[src/rtl/ecc_pkg_128.sv]
// Shared constants and state encoding for the 128-bit ECC ladder sequencer.
// Also holds the step watchdog defaults used by other core sequencers.
package ecc_pkg_128;

  localparam int KEY_W   = 128;
  localparam int IDX_W   = 7;
  localparam int TIMEOUT = 1023;
  localparam int TO_W    = 10;
  localparam int CNT_W   = 8;

  typedef enum logic [2:0] {
    ST_IDLE  = 3'd0,
    ST_SCAN  = 3'd1,
    ST_ISSUE = 3'd2,
    ST_WAIT  = 3'd3,
    ST_FINAL = 3'd4,
    ST_FWAIT = 3'd5,
    ST_DONE  = 3'd6
  } seq_state_e;

endpackage

[src/rtl/ecc_ladder_seq_128_if.sv]
// Controller-side and core-side signals of the ladder sequencer, bundled.
// The master modport drives requests and core responses; the slave is the sequencer.
interface ecc_ladder_seq_128_if;
  import ecc_pkg_128::*;

  logic             start;
  logic [KEY_W-1:0] key;
  logic             core_done;
  logic             core_start;
  logic             swap1;
  logic             swap2;
  logic             busy;
  logic             done;
  logic             zero_key;
  logic             err;
  logic [CNT_W-1:0] step_cnt;

  modport master (
    output start, key, core_done,
    input  core_start, swap1, swap2, busy, done, zero_key, err, step_cnt
  );

  modport slave (
    input  start, key, core_done,
    output core_start, swap1, swap2, busy, done, zero_key, err, step_cnt
  );

endinterface

[src/rtl/ecc_step_watchdog.sv]
// Per-step watchdog: counts enabled cycles since the last clear and flags
// expiry once TIMEOUT cycles have elapsed without a clear.
module ecc_step_watchdog #(
  parameter int TIMEOUT = 1023,
  parameter int TO_W    = 10
) (
  input  logic clk,
  input  logic rst,
  input  logic clr,
  input  logic en,
  output logic expire
);

  localparam logic [TO_W-1:0] LAST = TO_W'(TIMEOUT - 1);

  logic [TO_W-1:0] cnt_q;
  logic [TO_W-1:0] cnt_d;

  // next count: clear wins, count saturates at the expiry value
  always_comb begin
    cnt_d = cnt_q;
    if (clr) begin
      cnt_d = '0;
    end else if (en && (cnt_q != LAST)) begin
      cnt_d = cnt_q + {{(TO_W-1){1'b0}}, 1'b1};
    end else begin
      cnt_d = cnt_q;
    end
  end

  // counter register
  always_ff @(posedge clk) begin
    if (rst) begin
      cnt_q <= '0;
    end else begin
      cnt_q <= cnt_d;
    end
  end

  assign expire = (cnt_q == LAST);

endmodule

[src/rtl/ecc_ladder_seq_128.sv]
// Montgomery-ladder sequencer: skips leading scalar zeros, then issues one
// handshaked core step per remaining bit plus a final conversion step.
module ecc_ladder_seq_128
  import ecc_pkg_128::*;
(
  input logic                 clk,
  input logic                 rst,
  ecc_ladder_seq_128_if.slave bus
);

  seq_state_e       state_q, state_d;
  logic [KEY_W-1:0] key_q, key_d;
  logic [IDX_W-1:0] idx_q, idx_d;
  logic             prev_bit_q, prev_bit_d;
  logic             core_start_q, core_start_d;
  logic             swap1_q, swap1_d;
  logic             swap2_q, swap2_d;
  logic             busy_q, busy_d;
  logic             done_q, done_d;
  logic             zero_key_q, zero_key_d;
  logic             err_q, err_d;
  logic [CNT_W-1:0] step_cnt_q, step_cnt_d;
  logic             wd_clr_s, wd_en_s, wd_expire_s;

  ecc_step_watchdog #(
    .TIMEOUT (TIMEOUT),
    .TO_W    (TO_W)
  ) u_wd (
    .clk    (clk),
    .rst    (rst),
    .clr    (wd_clr_s),
    .en     (wd_en_s),
    .expire (wd_expire_s)
  );

  // next-state and datapath updates
  always_comb begin
    state_d    = state_q;
    key_d      = key_q;
    idx_d      = idx_q;
    prev_bit_d = prev_bit_q;
    step_cnt_d = step_cnt_q;
    zero_key_d = zero_key_q;
    err_d      = err_q;
    wd_clr_s   = 1'b0;
    wd_en_s    = 1'b0;
    case (state_q)
      ST_IDLE: begin
        if (bus.start) begin
          key_d      = bus.key;
          idx_d      = IDX_W'(KEY_W - 1);
          prev_bit_d = 1'b0;
          step_cnt_d = '0;
          zero_key_d = 1'b0;
          err_d      = 1'b0;
          state_d    = ST_SCAN;
        end else begin
          state_d = ST_IDLE;
        end
      end
      ST_SCAN: begin
        // the leading one only seeds the ladder as (P,2P); it costs no step
        if (key_q[idx_q]) begin
          prev_bit_d = 1'b1;
          if (idx_q == '0) begin
            state_d = ST_FINAL;
          end else begin
            idx_d   = idx_q - IDX_W'(1);
            state_d = ST_ISSUE;
          end
        end else if (idx_q == '0) begin
          zero_key_d = 1'b1;
          state_d    = ST_DONE;
        end else begin
          idx_d = idx_q - IDX_W'(1);
        end
      end
      ST_ISSUE: begin
        prev_bit_d = key_q[idx_q];
        step_cnt_d = step_cnt_q + 8'd1;
        wd_clr_s   = 1'b1;
        state_d    = ST_WAIT;
      end
      ST_WAIT: begin
        if (bus.core_done) begin
          if (idx_q == '0) begin
            state_d = ST_FINAL;
          end else begin
            idx_d   = idx_q - IDX_W'(1);
            state_d = ST_ISSUE;
          end
        end else if (wd_expire_s) begin
          err_d   = 1'b1;
          state_d = ST_DONE;
        end else begin
          wd_en_s = 1'b1;
        end
      end
      ST_FINAL: begin
        step_cnt_d = step_cnt_q + 8'd1;
        wd_clr_s   = 1'b1;
        state_d    = ST_FWAIT;
      end
      ST_FWAIT: begin
        if (bus.core_done) begin
          state_d = ST_DONE;
        end else if (wd_expire_s) begin
          err_d   = 1'b1;
          state_d = ST_DONE;
        end else begin
          wd_en_s = 1'b1;
        end
      end
      ST_DONE: begin
        state_d = ST_IDLE;
      end
      default: begin
        state_d = ST_IDLE;
      end
    endcase
  end

  // outputs are registered so they line up with the state they describe
  always_comb begin
    core_start_d = (state_d == ST_ISSUE) || (state_d == ST_FINAL);
    busy_d       = (state_d != ST_IDLE) && (state_d != ST_DONE);
    done_d       = (state_d == ST_DONE);
    swap1_d      = swap1_q;
    swap2_d      = swap2_q;
    if (state_d == ST_ISSUE) begin
      swap1_d = key_d[idx_d] ^ prev_bit_d;
      swap2_d = 1'b0;
    end else if (state_d == ST_FINAL) begin
      swap1_d = 1'b0;
      swap2_d = prev_bit_d;
    end else begin
      swap1_d = swap1_q;
      swap2_d = swap2_q;
    end
  end

  // state, datapath and output registers
  always_ff @(posedge clk) begin
    if (rst) begin
      state_q      <= ST_IDLE;
      key_q        <= '0;
      idx_q        <= '0;
      prev_bit_q   <= 1'b0;
      step_cnt_q   <= '0;
      zero_key_q   <= 1'b0;
      err_q        <= 1'b0;
      core_start_q <= 1'b0;
      swap1_q      <= 1'b0;
      swap2_q      <= 1'b0;
      busy_q       <= 1'b0;
      done_q       <= 1'b0;
    end else begin
      state_q      <= state_d;
      key_q        <= key_d;
      idx_q        <= idx_d;
      prev_bit_q   <= prev_bit_d;
      step_cnt_q   <= step_cnt_d;
      zero_key_q   <= zero_key_d;
      err_q        <= err_d;
      core_start_q <= core_start_d;
      swap1_q      <= swap1_d;
      swap2_q      <= swap2_d;
      busy_q       <= busy_d;
      done_q       <= done_d;
    end
  end

  assign bus.core_start = core_start_q;
  assign bus.swap1      = swap1_q;
  assign bus.swap2      = swap2_q;
  assign bus.busy       = busy_q;
  assign bus.done       = done_q;
  assign bus.zero_key   = zero_key_q;
  assign bus.err        = err_q;
  assign bus.step_cnt   = step_cnt_q;

endmodule

[src/flat_wrapper.sv]
// flat-port wrapper written by rule: the top's interface ports become plain ports
module ecc_ladder_seq_128_flat import ecc_pkg_128::*;
  (clk, rst, bus_start, bus_key, bus_core_done, bus_core_start, bus_swap1, bus_swap2, bus_busy, bus_done, bus_zero_key, bus_err, bus_step_cnt);
  ecc_ladder_seq_128_if bus_i ();
  input logic clk;
  input logic rst;
  input wire logic [$bits(bus_i.start)-1:0] bus_start;
  input wire logic [$bits(bus_i.key)-1:0] bus_key;
  input wire logic [$bits(bus_i.core_done)-1:0] bus_core_done;
  output wire logic [$bits(bus_i.core_start)-1:0] bus_core_start;
  output wire logic [$bits(bus_i.swap1)-1:0] bus_swap1;
  output wire logic [$bits(bus_i.swap2)-1:0] bus_swap2;
  output wire logic [$bits(bus_i.busy)-1:0] bus_busy;
  output wire logic [$bits(bus_i.done)-1:0] bus_done;
  output wire logic [$bits(bus_i.zero_key)-1:0] bus_zero_key;
  output wire logic [$bits(bus_i.err)-1:0] bus_err;
  output wire logic [$bits(bus_i.step_cnt)-1:0] bus_step_cnt;
  assign bus_i.start = bus_start;
  assign bus_i.key = bus_key;
  assign bus_i.core_done = bus_core_done;
  assign bus_core_start = bus_i.core_start;
  assign bus_swap1 = bus_i.swap1;
  assign bus_swap2 = bus_i.swap2;
  assign bus_busy = bus_i.busy;
  assign bus_done = bus_i.done;
  assign bus_zero_key = bus_i.zero_key;
  assign bus_err = bus_i.err;
  assign bus_step_cnt = bus_i.step_cnt;
  ecc_ladder_seq_128 u_core (.clk(clk), .rst(rst), .bus(bus_i));
endmodule
[config.mk]
export PLATFORM = ihp-sg13g2
export DESIGN_NAME = ecc_ladder_seq_128_flat
export DESIGN_NICKNAME = d
export VERILOG_FILES = /design/src/rtl/ecc_pkg_128.sv /design/src/rtl/ecc_ladder_seq_128_if.sv /design/src/rtl/ecc_step_watchdog.sv /design/src/rtl/ecc_ladder_seq_128.sv /design/src/flat_wrapper.sv
export SDC_FILE = /design/constraint.sdc
export NUM_CORES = 1
export LEC_CHECK = 0
export CAP_MARGIN = 20
export CORE_UTILIZATION = 40
export DETAILED_ROUTE_END_ITERATION = 6
export DONT_BUFFER_PORTS = 1
export PLACE_DENSITY = 0.54
export SLEW_MARGIN = 5
export SYNTH_ARGS = -nofsm -noshare
export SYNTH_HDL_FRONTEND = slang
export SYNTH_SLANG_ARGS = --single-unit
[constraint.sdc]
create_clock -name clk -period 4 [get_ports clk]
set_clock_uncertainty 0.15 [all_clocks]
set_input_delay 0.6 -clock clk [delete_from_list [all_inputs] [get_ports clk]]
set_output_delay 0.6 -clock clk [all_outputs]
set_load 0.01 [all_outputs]
; ---- Word level (Yosys, flattened, before mapping)
; Index checks and enable logic that the tools add are counted.
[classes]
magnitude_cmp = 2
muxes = 36
n_shift = 0
n_eq_ne = 16
n_reduce_logical = 17
div = 0
addsub = 3
multipliers = 0
bitwise_logic = 1
[op_table]
columns = cell, n
row1 = 2-to-1 mux 128 bit, 2
row2 = 2-to-1 mux 7 bit, 3
row3 = case mux 7 bit (3 select lines), 1
row4 = 2-to-1 mux 3 bit, 6
row5 = case mux 3 bit (6 select lines), 1
row6 = "< comparator 7 x 8 -> 1 bit, second input constant", 2
row7 = 2-to-1 mux 1 bit, 16
row8 = case mux 8 bit (2 select lines), 1
row9 = binary-select mux 1 bit (select 7 bit), 2
row10 = "equality test 3 bit, second input constant", 4
row11 = "adder 10 x 1 -> 10 bit, second input constant", 1
row12 = "equality test 10 bit, second input constant", 1
row13 = "inequality test 10 bit, second input constant", 1
row14 = "equality test 3 x 2 -> 1 bit, second input constant", 3
row15 = "adder 8 x 1 -> 8 bit, second input constant", 1
row16 = 2-to-1 mux 8 bit, 1
row17 = AND reduction 4 bit, 2
row18 = nonzero test 2 bit, 4
row19 = OR reduction 2 bit, 4
row20 = zero test 7 bit, 1
row21 = "subtractor 7 x 1 -> 7 bit, second input constant", 1
row22 = "inequality test 2 bit, second input constant", 3
row23 = "inequality test 2 x 1 -> 1 bit, second input constant", 2
row24 = case mux 1 bit (2 select lines), 2
row25 = other kinds (9), 10
[totals]
rom_bits = 0
ramBits = 0
latchBits = 0
n_memories = 0
output_inout_bits = 15
wordCells = 88
reg_bits = 164

; ---- Longest topological paths before layout
; Gate-level depths: netlist of run 1.
[logic_depth]
ltp_word = 8
depth_mapped = 16

; ---- Modules after synthesis
; A second synthesis of run 1 with hierarchy kept.
[unflattened]
cells_unflattened = 1147
area_unflattened_um2 = 18254.2
[modules_own_cells]
columns = mod, area_per_inst_um2, cells_each, instances
row1 = ecc_ladder_seq_128, 17283.5, 1089, 1
row2 = ecc_step_watchdog, 970.7, 58, 1

; ---- Least setup slack after synthesis of run 1
; Ideal clock, no wire load.
[synth_path]
path_type = input -> register
start = in bus_core_done
end = reg u_core.swap1_q (netlist: u_core.bus.swap1)
n_path_buf = 4
t_required_ps = 3727
arrival_ps = 2179
path_stages = 15
slack_ps = 1548
path_cell_list = buf_2 > nand2b_1 > buf_2 > nand3_1 > buf_4 > a22oi_1 > buf_4 > mux2_1 > mux4_1 > nand2_1 > nand3_1 > a21o_1 > a221oi_1 > xor2_1 > o21ai_1
[synth_between]
elab_chain_len = 6
elab_cells_between_ends = 12
[synth_rtl]
columns = item, line
row1 = "start, declared", flat_wrapper.sv:9  ; input wire logic [$bits(bus_i.core_done)-1:0] bus_core_done;
row2 = 2-to-1 mux 7 bit, ecc_ladder_seq_128.sv:85  ; if (bus.core_done) begin
row3 = case mux 7 bit (3 select lines), ecc_ladder_seq_128.sv:47  ; case (state_q)
row4 = binary-select mux 1 bit (select 7 bit), ecc_ladder_seq_128.sv:131  ; swap1_d = key_d[idx_d] ^ prev_bit_d;
row5 = 2-to-1 mux 1 bit (implied by the code), ecc_ladder_seq_128.sv:131
row6 = XOR 1 bit, ecc_ladder_seq_128.sv:131
row7 = 2-to-1 mux 1 bit, ecc_ladder_seq_128.sv:130  ; if (state_d == ST_ISSUE) begin
row8 = "end signal, assigned", ecc_ladder_seq_128.sv:166  ; swap1_q <= swap1_d;
row9 = "end, declared", ecc_ladder_seq_128.sv:16  ; logic swap1_q, swap1_d;
; Parallel ways exist; a longest one is shown, timed or not. The select of a mux whose other input is x is not followed.
; A chain may end at the register's enable or synchronous reset.

; ---- Final worst setup path of run 1
[layout_path]
start = reg u_core.idx_q[0]
end = reg u_core.swap1_q (netlist: u_core.bus.swap1)
[layout_between]
elab_chain_len = 8
elab_cells_between_ends = 22
[layout_rtl]
columns = item, line
row1 = "start, declared", ecc_ladder_seq_128.sv:13  ; logic [IDX_W-1:0] idx_q, idx_d;
row2 = "start signal, assigned", ecc_ladder_seq_128.sv:160  ; idx_q <= idx_d;
row3 = subtractor 7 x 1 -> 7 bit / zero test 7 bit (equally long branches), --
row4 = 2-to-1 mux 7 bit, "ecc_ladder_seq_128.sv:65, ecc_ladder_seq_128.sv:71, ecc_ladder_seq_128.sv:86"
row5 = 2-to-1 mux 7 bit, ecc_ladder_seq_128.sv:85
row6 = case mux 7 bit (3 select lines), ecc_ladder_seq_128.sv:47
row7 = binary-select mux 1 bit (select 7 bit), ecc_ladder_seq_128.sv:131
row8 = 2-to-1 mux 1 bit (implied by the code), ecc_ladder_seq_128.sv:131
row9 = XOR 1 bit, ecc_ladder_seq_128.sv:131
row10 = 2-to-1 mux 1 bit, ecc_ladder_seq_128.sv:130
; Parallel ways exist; a longest one is shown, timed or not. The select of a mux whose other input is x is not followed.

==> qor.csv, run 1 <==
stage,metric,value,unit
critical_path,r2r_cells,14,
clock_tree,clk_pin_slew,0.03,ns
yosys,yosysWarnings,1,
clock_tree,cts_root_buf,buf_8,
yosys,synth.most_common_cell,nand2_1,
global_route,grt_overflow,0,
timing,final.setup.tns,0,ns
placed_design,dpl_worst_slack,0.902,ns
route,wl_per_cell,31.8,um
run,maxCapViolations,0,
timing,relSlewSlack,0.706,
cells_and_area,final_nets,1533,
yosys,synth_top_cell_by_area,dfrbpq_1,
clock_tree,cts_hold_buf,0,
global_route,grtUsageTotal,0.0911,
clock_tree,cts_tree,done,
cells_and_area,design_area,21400,sq um
yosys,syn_area_per_cell,16.0,sq um
floorplan,ioPinCount,147,
floorplan,dieArea,64200,sq um
clock_tree,clock_latency,0.37,ns
floorplan,core-area,47000,sq um
timing,finalCritPeriodShare,0.757,
placed_design,post_dp_cell_area,19800,sq um
global_route,antenna_found_initial,0,
floorplan,rows,57,
status,violations,fanout limit,
critical_path,worstSetupPathType,reg -> reg,
critical_path,critPathMaxFanout,7,
global_route,grt_max_degree,153,
pwr,p_leak,1700,nW
worst_hold_path,hold_path.class,in -> reg,
critical_path,critPathCaptureType,register,
route,drt_wl_total,44700,um
cells_and_area,drive_gt1_frac,0.0399,
route,first_pass_iters,5,
cells_and_area,areaGrowthSynthToFinish,12.0,%
critical_path,crit_family,compound AO/OA/AOI/OAI gates,
route,viasPerCell,6.30,
critical_path,worstPathCellList,"buf_1, nor2_1, nand3_1, buf_1, a22oi_1, buf_1, mux2_1, mux4_1, nand2_1, nand3_1, a21o_1, a221oi_1, xor2_1, o21ai_1",
placed_design,place_congestion,0.518,
yosys,synth_top_area_share,0.421,
critical_path,reg2reg_from,u_core.idx_q[0]$_SDFF_PP0_,
yosys,ys_seq_elements,164,
worst_hold_path,min_path_cells,1,
route,vias,8845,
critical_path,cp-start-kind,register,
critical_path,crit_end,u_core.bus.swap1$_SDFFE_PP0P_,
timing,whs,0.157,ns
critical_path,path_buf_inv,3,
timing,fin_ws,0.973,ns
route,first_iter_violations,464,
critical_path,slowest_delay,0.30,ns
timing,drv_fanout,1,
pwr,vdd_drop_max,6590,uV
route,route.metal3.wl,20400,um
yosys,synth_area_leaders,"dfrbpq_1 (42%), nand2_1 (11%), mux4_1 (9.2%)",
placed_design,place_hpwl,34700,um
clock_tree,cts_resized,0,
critical_path,startpoint,u_core.idx_q[0]$_SDFF_PP0_,
global_route,grt_pass1_wl,67600,um
clock_tree,clock-sinks,164,
cells_and_area,n_antenna_cell,0,
cells_and_area,utilization,0.455,
critical_path,cp_slowest_cell,a22oi_1,
timing,setup_viol,0,
pwr,power-per-cell-area,363,nW/um^2
route,wl_metal2,22800,um
critical_path,required,4.10,ns
floorplan,start_util,0.406,
route,detail-route-antenna-nets,0,
clock_tree,htreeDepth,5,
floorplan,die_w,253,um
timing,hold_violations,0,
critical_path,r2r_slack,0.97,ns
clock_tree,cts_buffers,49,
yosys,ys_seq_area_frac,0.421,
critical_path,worst_path_most_repeated_cell,buf_1,
placed_design,place.port_buffers,0,
yosys,ys.flop_type,dfrbpq_1,
status,outcome,"finished, violations left",
critical_path,cp.arrival,3.13,ns
clock_tree,cts_buffer_depth,3,
global_route,grt_pass1_vias,9266,
route,drc_errors,0,
floorplan,nWellTaps,0,
route,wl_metal4,1370,um
floorplan,die_y,253,um
critical_path,crit_cells,14,
timing,drv_slew,0,
timing,worst_pin_slew,0.736,ns
yosys,netlist_instances,1193,
clock_tree,cts_setup_buffers,0,
critical_path,reg2reg_to,u_core.bus.swap1$_SDFFE_PP0P_,
timing,timing.fmax,330,MHz
yosys,synth_common_cells,"nand2_1 (292), dfrbpq_1 (164), a21oi_1 (158)",
timing,rsz0062_at_grt,false,
yosys,synth.distinct_cells,36,
yosys,syn_area,19100,sq um
timing,finalCriticalPeriod,3.03,ns
-- area by class of cell --
class                   count  area [sq um]
fillers                  2797         25600
multi-input cells         886          9680
flip-flops and latches    164          8030
clock buffers              49          1500
tie cells                 164          1190
repair buffers            103           748
inverters                  33           180
clock inverters             4          21.8
-- metrics by stage --
step | cells | power, mW
final | 1403 | 7.75
after global routing | 1403 | 8.15
after CTS | 1403 | 7.77
after detailed placement | 1350 | 5.99
after global placement | 1350 | 5.98
after floorplan | 1356 | 5.42
-- worst min path at each step --
stage,startpoint,endpoint
3_5_place_dp,u_core.key_q[91]$_SDFF_PP0_,u_core.key_q[91]$_SDFF_PP0_
6_report,rst,u_core.key_q[73]$_SDFF_PP0_
4_1_cts,bus_key[36],u_core.key_q[36]$_SDFF_PP0_
3_3_place_gp,u_core.key_q[95]$_SDFF_PP0_,u_core.key_q[95]$_SDFF_PP0_
5_1_grt,bus_key[92],u_core.key_q[92]$_SDFF_PP0_
2_1_floorplan,u_core.key_q[35]$_SDFF_PP0_,u_core.key_q[35]$_SDFF_PP0_
-- registers in the layout, summed over array words and instances, names as in the netlist --
| name | flops |
|---|---|
| u_core.key_q | 128 |
| u_core.u_wd.cnt_q | 10 |
| u_core.bus.zero_key | 1 |
| u_core.idx_q | 7 |
| u_core.bus.busy | 1 |
| u_core.prev_bit_q | 1 |
| u_core.bus.swap2 | 1 |
| u_core.state_q | 3 |
| u_core.bus.swap1 | 1 |
| u_core.bus.err | 1 |
| u_core.bus.done | 1 |
| u_core.bus.step_cnt | 8 |
| u_core.bus.core_start | 1 |
-- cells in the final DEF (no fill, tap or decap), types with 3 or more instances in the layout --
cell type  count
buf_1        103
nor2b_1       19
nor3_2         3
o21ai_1       38
nand3_1       22
nand2b_1      21
nor4_1        13
buf_8         33
xor2_1         5
or3_1          6
and2_1        21
dfrbpq_1     164
nand4_1       30
mux4_1        46
mux2_1        56
or4_1          3
a21o_1         7
tiehi        164
nor3_1        16
inv_1         37
nand2_1      292
xnor2_1        9
a221oi_1      20
or2_1          6
and3_1         4
nor2_1        61
a22oi_1       22
buf_16        16
a21oi_1      158
-- routing by layer --
layer	vias to the layer above	part of all wire	global-route usage
Metal2	4074	0.51	0.218
Metal5	-	0.00029	0
Metal3	187	0.46	0.150
Metal1	4582	-	-
Metal4	2	0.031	0.00304
-- cells by family after synthesis --
logic type / count (synthesis) / synth area share
mux: 102 / 0.145
other cells: 1 / 0.000380
xor+xnor: 14 / 0.0107
buf+inv: 142 / 0.0710
flops: 164 / 0.421
simple gates: 525 / 0.226
compound gates: 245 / 0.126
-- power by group --
group / internal [mW] / switching (mW)
Combinational: 1.41 / 1.67
Clock: 1.19 / 0.569
Sequential: 2.68 / 0.235
Total: 5.28 / 2.48
Note: power is estimated with default switching activity, not from simulation.
==> run 2: changes to the inputs <==
--- a/config.mk
+++ b/config.mk
@@ -9,7 +9,7 @@
 export CORE_UTILIZATION = 40
 export DETAILED_ROUTE_END_ITERATION = 6
 export DONT_BUFFER_PORTS = 1
-export PLACE_DENSITY = 0.54
+export PLACE_DENSITY = 0.57
 export SLEW_MARGIN = 5
 export SYNTH_ARGS = -nofsm -noshare
 export SYNTH_HDL_FRONTEND = slang
==> constraint.sdc (replaced) <==
create_clock -name clk -period 2.55 [get_ports clk]
set_clock_uncertainty 0.15 [all_clocks]
set_input_delay 0.3825 -clock clk [delete_from_list [all_inputs] [get_ports clk]]
set_output_delay 0.3825 -clock clk [all_outputs]
set_load 0.01 [all_outputs]
==> qor.csv, run 2 (synthesis gave the netlist of run 1 again) <==
stage,metric,value,unit
cells_and_area,fillers,2702,
floorplan,ioPinCount,147,
route,wl_per_cell,29.6,um
pwr,net-switching-power,4.07,mW
timing,relSlewSlack,0.748,
floorplan,die_y,253,um
critical_path,worstSetupPathType,reg -> reg,
timing,fin_ws,0.00216,ns
placed_design,place_hpwl,35000,um
critical_path,critPathMaxFanout,8,
cells_and_area,n_antenna_cell,0,
pwr,total_power,12.8,mW
floorplan,start_util,0.406,
cells_and_area,largest_register_ffs,128,
worst_hold_path,hp-start,rst,
timing,hold_violations,17,
floorplan,nWellTaps,0,
pwr,swShare,0.318,
placed_design,dpl_worst_slack,-0.109,ns
worst_hold_path,min_path_cells,1,
clock_tree,htreeDepth,5,
global_route,grt_use_metal4,0.00250,
route,vias,9667,
pwr,combinationalPowerShare,0.428,
pwr,vdd_drop_max,18500,uV
route,first_iter_violations,523,
global_route,antenna_found_initial,0,
timing,drv_slew,0,
status,violations,"hold timing, fanout limit",
pwr,clkPwrFrac,0.216,
timing,drv_fanout,2,
floorplan,die_w,253,um
global_route,grt_pass1_wl,71200,um
global_route,grtUsageTotal,0.0954,
clock_tree,cts_buffers,49,
global_route,grt_pass1_vias,9873,
clock_tree,clk_pin_slew,0.03,ns
critical_path,reg2reg_to,u_core.bus.swap1$_SDFFE_PP0P_,
global_route,grt_max_degree,153,
placed_design,place_congestion,0.523,
clock_tree,cts_root_buf,buf_8,
cells_and_area,areaGrowthSynthToFinish,26.9,%
route,detail-route-antenna-nets,0,
route,first_pass_iters,4,
critical_path,cp.arrival,2.67,ns
timing,finalCriticalPeriod,2.55,ns
pwr,power-per-cell-area,529,nW/um^2
route,drc_errors,0,
timing,final.setup.tns,0,ns
timing,timing.fmax,392,MHz
critical_path,critPathCaptureType,register,
route,drt_wl_total,47100,um
global_route,grt_overflow,0,
clock_tree,clock-sinks,164,
worst_hold_path,hold_path.class,in -> reg,
clock_tree,cts_buffer_depth,3,
global_route,top_usage_layer,Metal2,
cells_and_area,largest_register,u_core.key_q,
global_route,use_metal2,0.236,
critical_path,reg2reg_from,u_core.idx_q[0]$_SDFF_PP0_,
pwr,p_seq_frac,0.356,
cells_and_area,final_common_cell,nand2_1,
timing,worst_pin_slew,0.631,ns
floorplan,dieArea,64200,sq um
clock_tree,cts_tree,done,
floorplan,core-area,47000,sq um
cells_and_area,final_nets,1720,
placed_design,post_dp_cell_area,20400,sq um
global_route,gr-usage-metal3,0.152,
timing,rsz0062_at_grt,true,
run,maxCapViolations,0,
pwr,p_int,8.73,mW
critical_path,r2r_slack,0.002,ns
timing,setup_viol,0,
critical_path,cp-start-kind,register,
floorplan,rows,57,
timing,finalCritPeriodShare,0.999,
route,viasPerCell,6.08,
cells_and_area,design_area,24200,sq um
pwr,p_leak,1560,nW
status,outcome,"finished, violations left",
cells_and_area,drive_gt1_frac,0.0698,
critical_path,r2r_cells,14,
worst_hold_path,hold_path_end,u_core.state_q[0]$_SDFF_PP0_,
timing,whs,-0.0359,ns
critical_path,required,2.67,ns
placed_design,place.port_buffers,0,
cells_and_area,mostFrequentLayoutCells,"nand2_1 (292), tiehi (164), dfrbpq_1 (163)",
clock_tree,clock_latency,0.39,ns
## run 2: cell types whose count changed in the layout (fill, tap and decap cells not counted), moves of 2 or more
cell           before  now
buf_1             103  115
buf_2               0   26
buf_4               0   11
buf_8              33   40
dlygate4sd3_1       0  131
nor2_1             61   56
nor2_2              2    7
nor2b_1            19   17
nor2b_2             0    2
nor3_1             16   14
nor3_2              3    5
## run 2: how the worst max path moves through the flow
stage	to	startpoint	depth (start not counted)	slack, ns
2_1_floorplan	u_core.bus.swap1$_SDFFE_PP0P_	bus_core_done	15	0.32
3_3_place_gp	u_core.bus.swap1$_SDFFE_PP0P_	bus_core_done	13	-0.06
3_5_place_dp	u_core.bus.swap1$_SDFFE_PP0P_	bus_core_done	12	-0.11
4_1_cts	u_core.bus.swap1$_SDFFE_PP0P_	u_core.idx_q[0]$_SDFF_PP0_	14	0.01
5_1_grt	u_core.bus.swap1$_SDFFE_PP0P_	u_core.idx_q[0]$_SDFF_PP0_	14	-0.05
6_report	u_core.bus.swap1$_SDFFE_PP0P_	u_core.idx_q[0]$_SDFF_PP0_	14	0.002
## run 2: repair_timing
item | in CTS | in global routing
setup buffers | 3 | 8
resized for setup | 2 | 18
hold endpoints to repair | 128 | 30
hold buffers | 128 | 3
endpoints found under the setup margin | 1 | 3
pin swaps | 2 | 5
## run 2: metrics by stage
step,cells,utilization
3_3_place_gp,1395,0.434
3_5_place_dp,1395,0.434
6_report,1590,0.515
5_1_grt,1590,0.515
4_1_cts,1579,0.512
2_1_floorplan,1356,-
## run 2: cell type report
class                   instances  area [sq um]  share of cell area
repair buffers                290          3530               0.146
clock buffers                  49          1500              0.0622
tie cells                     164          1190              0.0492
inverters                      33           180             0.00742
flip-flops and latches        164          8040               0.332
multi-input cells             886          9730               0.402
clock inverters                 4          21.8            0.000900
## run 2: power by group through the flow
| stage | registers, mW | logic [mW] | clock network (mW) |
|---|---|---|---|
| after floorplan | 4.40 | 4.10 | 0 |
| after global placement | 4.58 | 5.11 | 0 |
| after detailed placement | 4.59 | 5.15 | 0 |
| after CTS | 4.56 | 5.32 | 2.80 |
| after global routing | 4.61 | 5.90 | 2.94 |
| final | 4.56 | 5.48 | 2.76 |
## run 2: metal layers
layer / vias up / wire length (um)
Metal4: 2 / 1730
Metal2: 4442 / 24400
Metal1: 4975 / -
Metal5: - / 9
Metal3: 248 / 21000
## run 2: critical path, cell delays in order, from the launching register on
cell and delay (ns):
dfrbpq_1 0.26, buf_8 0.14, buf_1 0.10, inv_1 0.06, nand3_1 0.14, a221oi_1 0.26, buf_4 0.20, and2_1 0.17
nand4_1 0.14, and4_1 0.13, a21oi_1 0.08, a21oi_1 0.09, a221oi_1 0.27, xor2_1 0.17, o21ai_1 0.08
==> run 3: changes to the inputs <==
--- a/config.mk
+++ b/config.mk
@@ -6,10 +6,13 @@
 export NUM_CORES = 1
 export LEC_CHECK = 0
 export CAP_MARGIN = 20
+export CELL_PAD_IN_SITES_DETAIL_PLACEMENT = 0
+export CELL_PAD_IN_SITES_GLOBAL_PLACEMENT = 1
 export CORE_UTILIZATION = 40
+export CTS_CLUSTER_SIZE = 6
 export DETAILED_ROUTE_END_ITERATION = 6
 export DONT_BUFFER_PORTS = 1
-export PLACE_DENSITY = 0.57
+export PLACE_DENSITY = 0.69
 export SLEW_MARGIN = 5
 export SYNTH_ARGS = -nofsm -noshare
 export SYNTH_HDL_FRONTEND = slang
==> qor.csv, run 3 (synthesis gave the netlist of run 1 again) <==
stage,metric,value,unit
status,outcome,"finished, violations left",
status,violations,"hold timing, fanout limit",
floorplan,dieArea,64200,sq um
clock_tree,clk_pin_slew,0.03,ns
pwr,swShare,0.317,
timing,relSlewSlack,0.747,
global_route,grt_overflow,0,
critical_path,reg2reg_from,u_core.idx_q[3]$_SDFF_PP0_,
cells_and_area,n_antenna_cell,0,
timing,finalCritPeriodShare,0.962,
global_route,grt_pass1_wl,71400,um
cells_and_area,final_common_cell,nand2_1,
worst_hold_path,hold_path_end,u_core.bus.step_cnt[1]$_SDFFE_PP0P_,
clock_tree,cts_buffer_depth,3,
pwr,vdd_drop_max,8850,uV
timing,fin_ws,0.0980,ns
route,viasPerCell,6.06,
timing,hold_violations,25,
critical_path,reg2reg_to,u_core.bus.swap1$_SDFFE_PP0P_,
worst_hold_path,hold_path.class,in -> reg,
cells_and_area,final_nets,1713,
timing,setup_viol,0,
critical_path,critPathCaptureType,register,
critical_path,r2r_cells,12,
clock_tree,cts_root_buf,buf_8,
cells_and_area,mostFrequentLayoutCells,"nand2_1 (292), tiehi (164), dfrbpq_1 (163)",
clock_tree,htreeDepth,5,
timing,whs,-0.0575,ns
cells_and_area,fillers,2673,
clock_tree,cts_buffers,49,
floorplan,die_w,253,um
placed_design,place_hpwl,35700,um
critical_path,worstSetupPathType,reg -> reg,
timing,drv_fanout,2,
placed_design,place_congestion,0.523,
pwr,clkPwrFrac,0.216,
floorplan,rows,57,
route,first_pass_iters,4,
timing,finalCriticalPeriod,2.45,ns
clock_tree,cts_tree,done,
pwr,p_seq_frac,0.357,
global_route,grt_max_degree,153,
critical_path,required,2.66,ns
floorplan,start_util,0.406,
timing,drv_slew,0,
route,vias,9588,
route,wl_per_cell,29.9,um
global_route,antenna_found_initial,0,
run,maxCapViolations,0,
critical_path,startpoint,u_core.idx_q[3]$_SDFF_PP0_,
cells_and_area,largest_register,u_core.key_q,
placed_design,place.port_buffers,0,
floorplan,nWellTaps,0,
placed_design,post_dp_cell_area,20400,sq um
cells_and_area,largest_register_ffs,128,
critical_path,critPathMaxFanout,8,
timing,timing.fmax,408,MHz
pwr,combinationalPowerShare,0.427,
cells_and_area,drive_gt1_frac,0.0613,
timing,worst_pin_slew,0.633,ns
worst_hold_path,hp-start,rst,
floorplan,ioPinCount,147,
global_route,grt_use_metal4,0,
pwr,p_leak,1570,nW
pwr,net-switching-power,4.04,mW
worst_hold_path,min_path_cells,1,
global_route,grt_pass1_vias,9841,
critical_path,cp-start-kind,register,
timing,final.setup.tns,0,ns
pwr,power-per-cell-area,529,nW/um^2
clock_tree,clock_latency,0.39,ns
pwr,p_int,8.71,mW
global_route,gr-usage-metal3,0.152,
route,first_iter_violations,517,
route,drt_wl_total,47400,um
global_route,use_metal2,0.241,
floorplan,core-area,47000,sq um
global_route,top_usage_layer,Metal2,
global_route,grtUsageTotal,0.0960,
route,detail-route-antenna-nets,0,
critical_path,cp.arrival,2.57,ns
timing,rsz0062_at_grt,false,
cells_and_area,areaGrowthSynthToFinish,26.5,%
route,drc_errors,0,
critical_path,r2r_slack,0.1,ns
floorplan,die_y,253,um
placed_design,dpl_worst_slack,0.00919,ns
cells_and_area,design_area,24100,sq um
clock_tree,clock-sinks,164,
[run 3: changes by cell type in the layout (fill, tap and decap cells not counted), moves of 2 or more]
cell / delta
buf_4: -7
buf_2: -5
nor2_1: +4
dlygate4sd3_1: +2
nor2_2: -4
nand2b_2: +2
nand2b_1: -2
buf_8: +3
[run 3: critical path, stage by stage, from the launching register on]
cell and delay, ns:
dfrbpq_1 0.18, nor4_2 0.25, buf_2 0.23, and2_1 0.23
o21ai_1 0.15, buf_1 0.17, nor4_1 0.18, a221oi_1 0.12
a221oi_1 0.24, a21o_1 0.15, a221oi_1 0.06, xor2_1 0.12
o21ai_1 0.09
[run 3: how the worst max path moves through the flow]
| stage | end | cells past startpoint |
|---|---|---|
| finish | u_core.bus.swap1$_SDFFE_PP0P_ | 12 |
| floorplan | u_core.bus.swap1$_SDFFE_PP0P_ | 15 |
| detailed placement | u_core.bus.swap1$_SDFFE_PP0P_ | 13 |
| global route | u_core.bus.swap1$_SDFFE_PP0P_ | 14 |
| global placement | u_core.bus.swap1$_SDFFE_PP0P_ | 14 |
| CTS | u_core.bus.swap1$_SDFFE_PP0P_ | 13 |
[run 3: per-layer routing]
| metal | routed length, um | vias up | share of wire |
|---|---|---|---|
| Metal1 | - | 4958 | - |
| Metal2 | 24900 | 4406 | 0.53 |
| Metal3 | 21000 | 224 | 0.44 |
| Metal4 | 1440 | 0 | 0.030 |
| Metal5 | 0 | - | 0 |
[run 3: power groups by stage]
stage | logic (mW) | registers, mW | clock network, mW
CTS | 5.37 | 4.55 | 2.79
global placement | 5.19 | 4.57 | 0
finish | 5.45 | 4.55 | 2.76
global route | 5.90 | 4.61 | 2.92
floorplan | 4.10 | 4.40 | 0
detailed placement | 5.22 | 4.58 | 0
[run 3: layout make-up]
type / instances / area [sq um] / area share
tie: 164 / 1190 / 0.0493
clock buffer: 49 / 1500 / 0.0623
timing repair buffer: 283 / 3490 / 0.145
inverter: 33 / 180 / 0.00744
multi-input combinational: 886 / 9710 / 0.402
sequential: 164 / 8040 / 0.333
clock inverter: 4 / 21.8 / 0.000902
[run 3: timing repair]
item / 4_1_cts / 5_1_grt
resized for setup: 0 / 11
endpoints found under the setup margin: 0 / 4
hold buffers: 129 / 4
setup buffers: 0 / 3
hold endpoints to repair: 130 / 8
[run 3: through the flow]
| step | hold slack (ns) | power, mW | util | instances |
|---|---|---|---|---|
| final | -0.0575 | 12.8 | 0.514 | 1583 |
| after global routing | 0.0355 | 13.4 | 0.514 | 1583 |
| after CTS | 0.00939 | 12.7 | 0.511 | 1576 |
| after detailed placement | 0.156 | 9.81 | 0.434 | 1394 |
| after global placement | 0.152 | 9.77 | 0.434 | 1394 |
| after floorplan | 0.135 | 8.50 | - | 1356 |
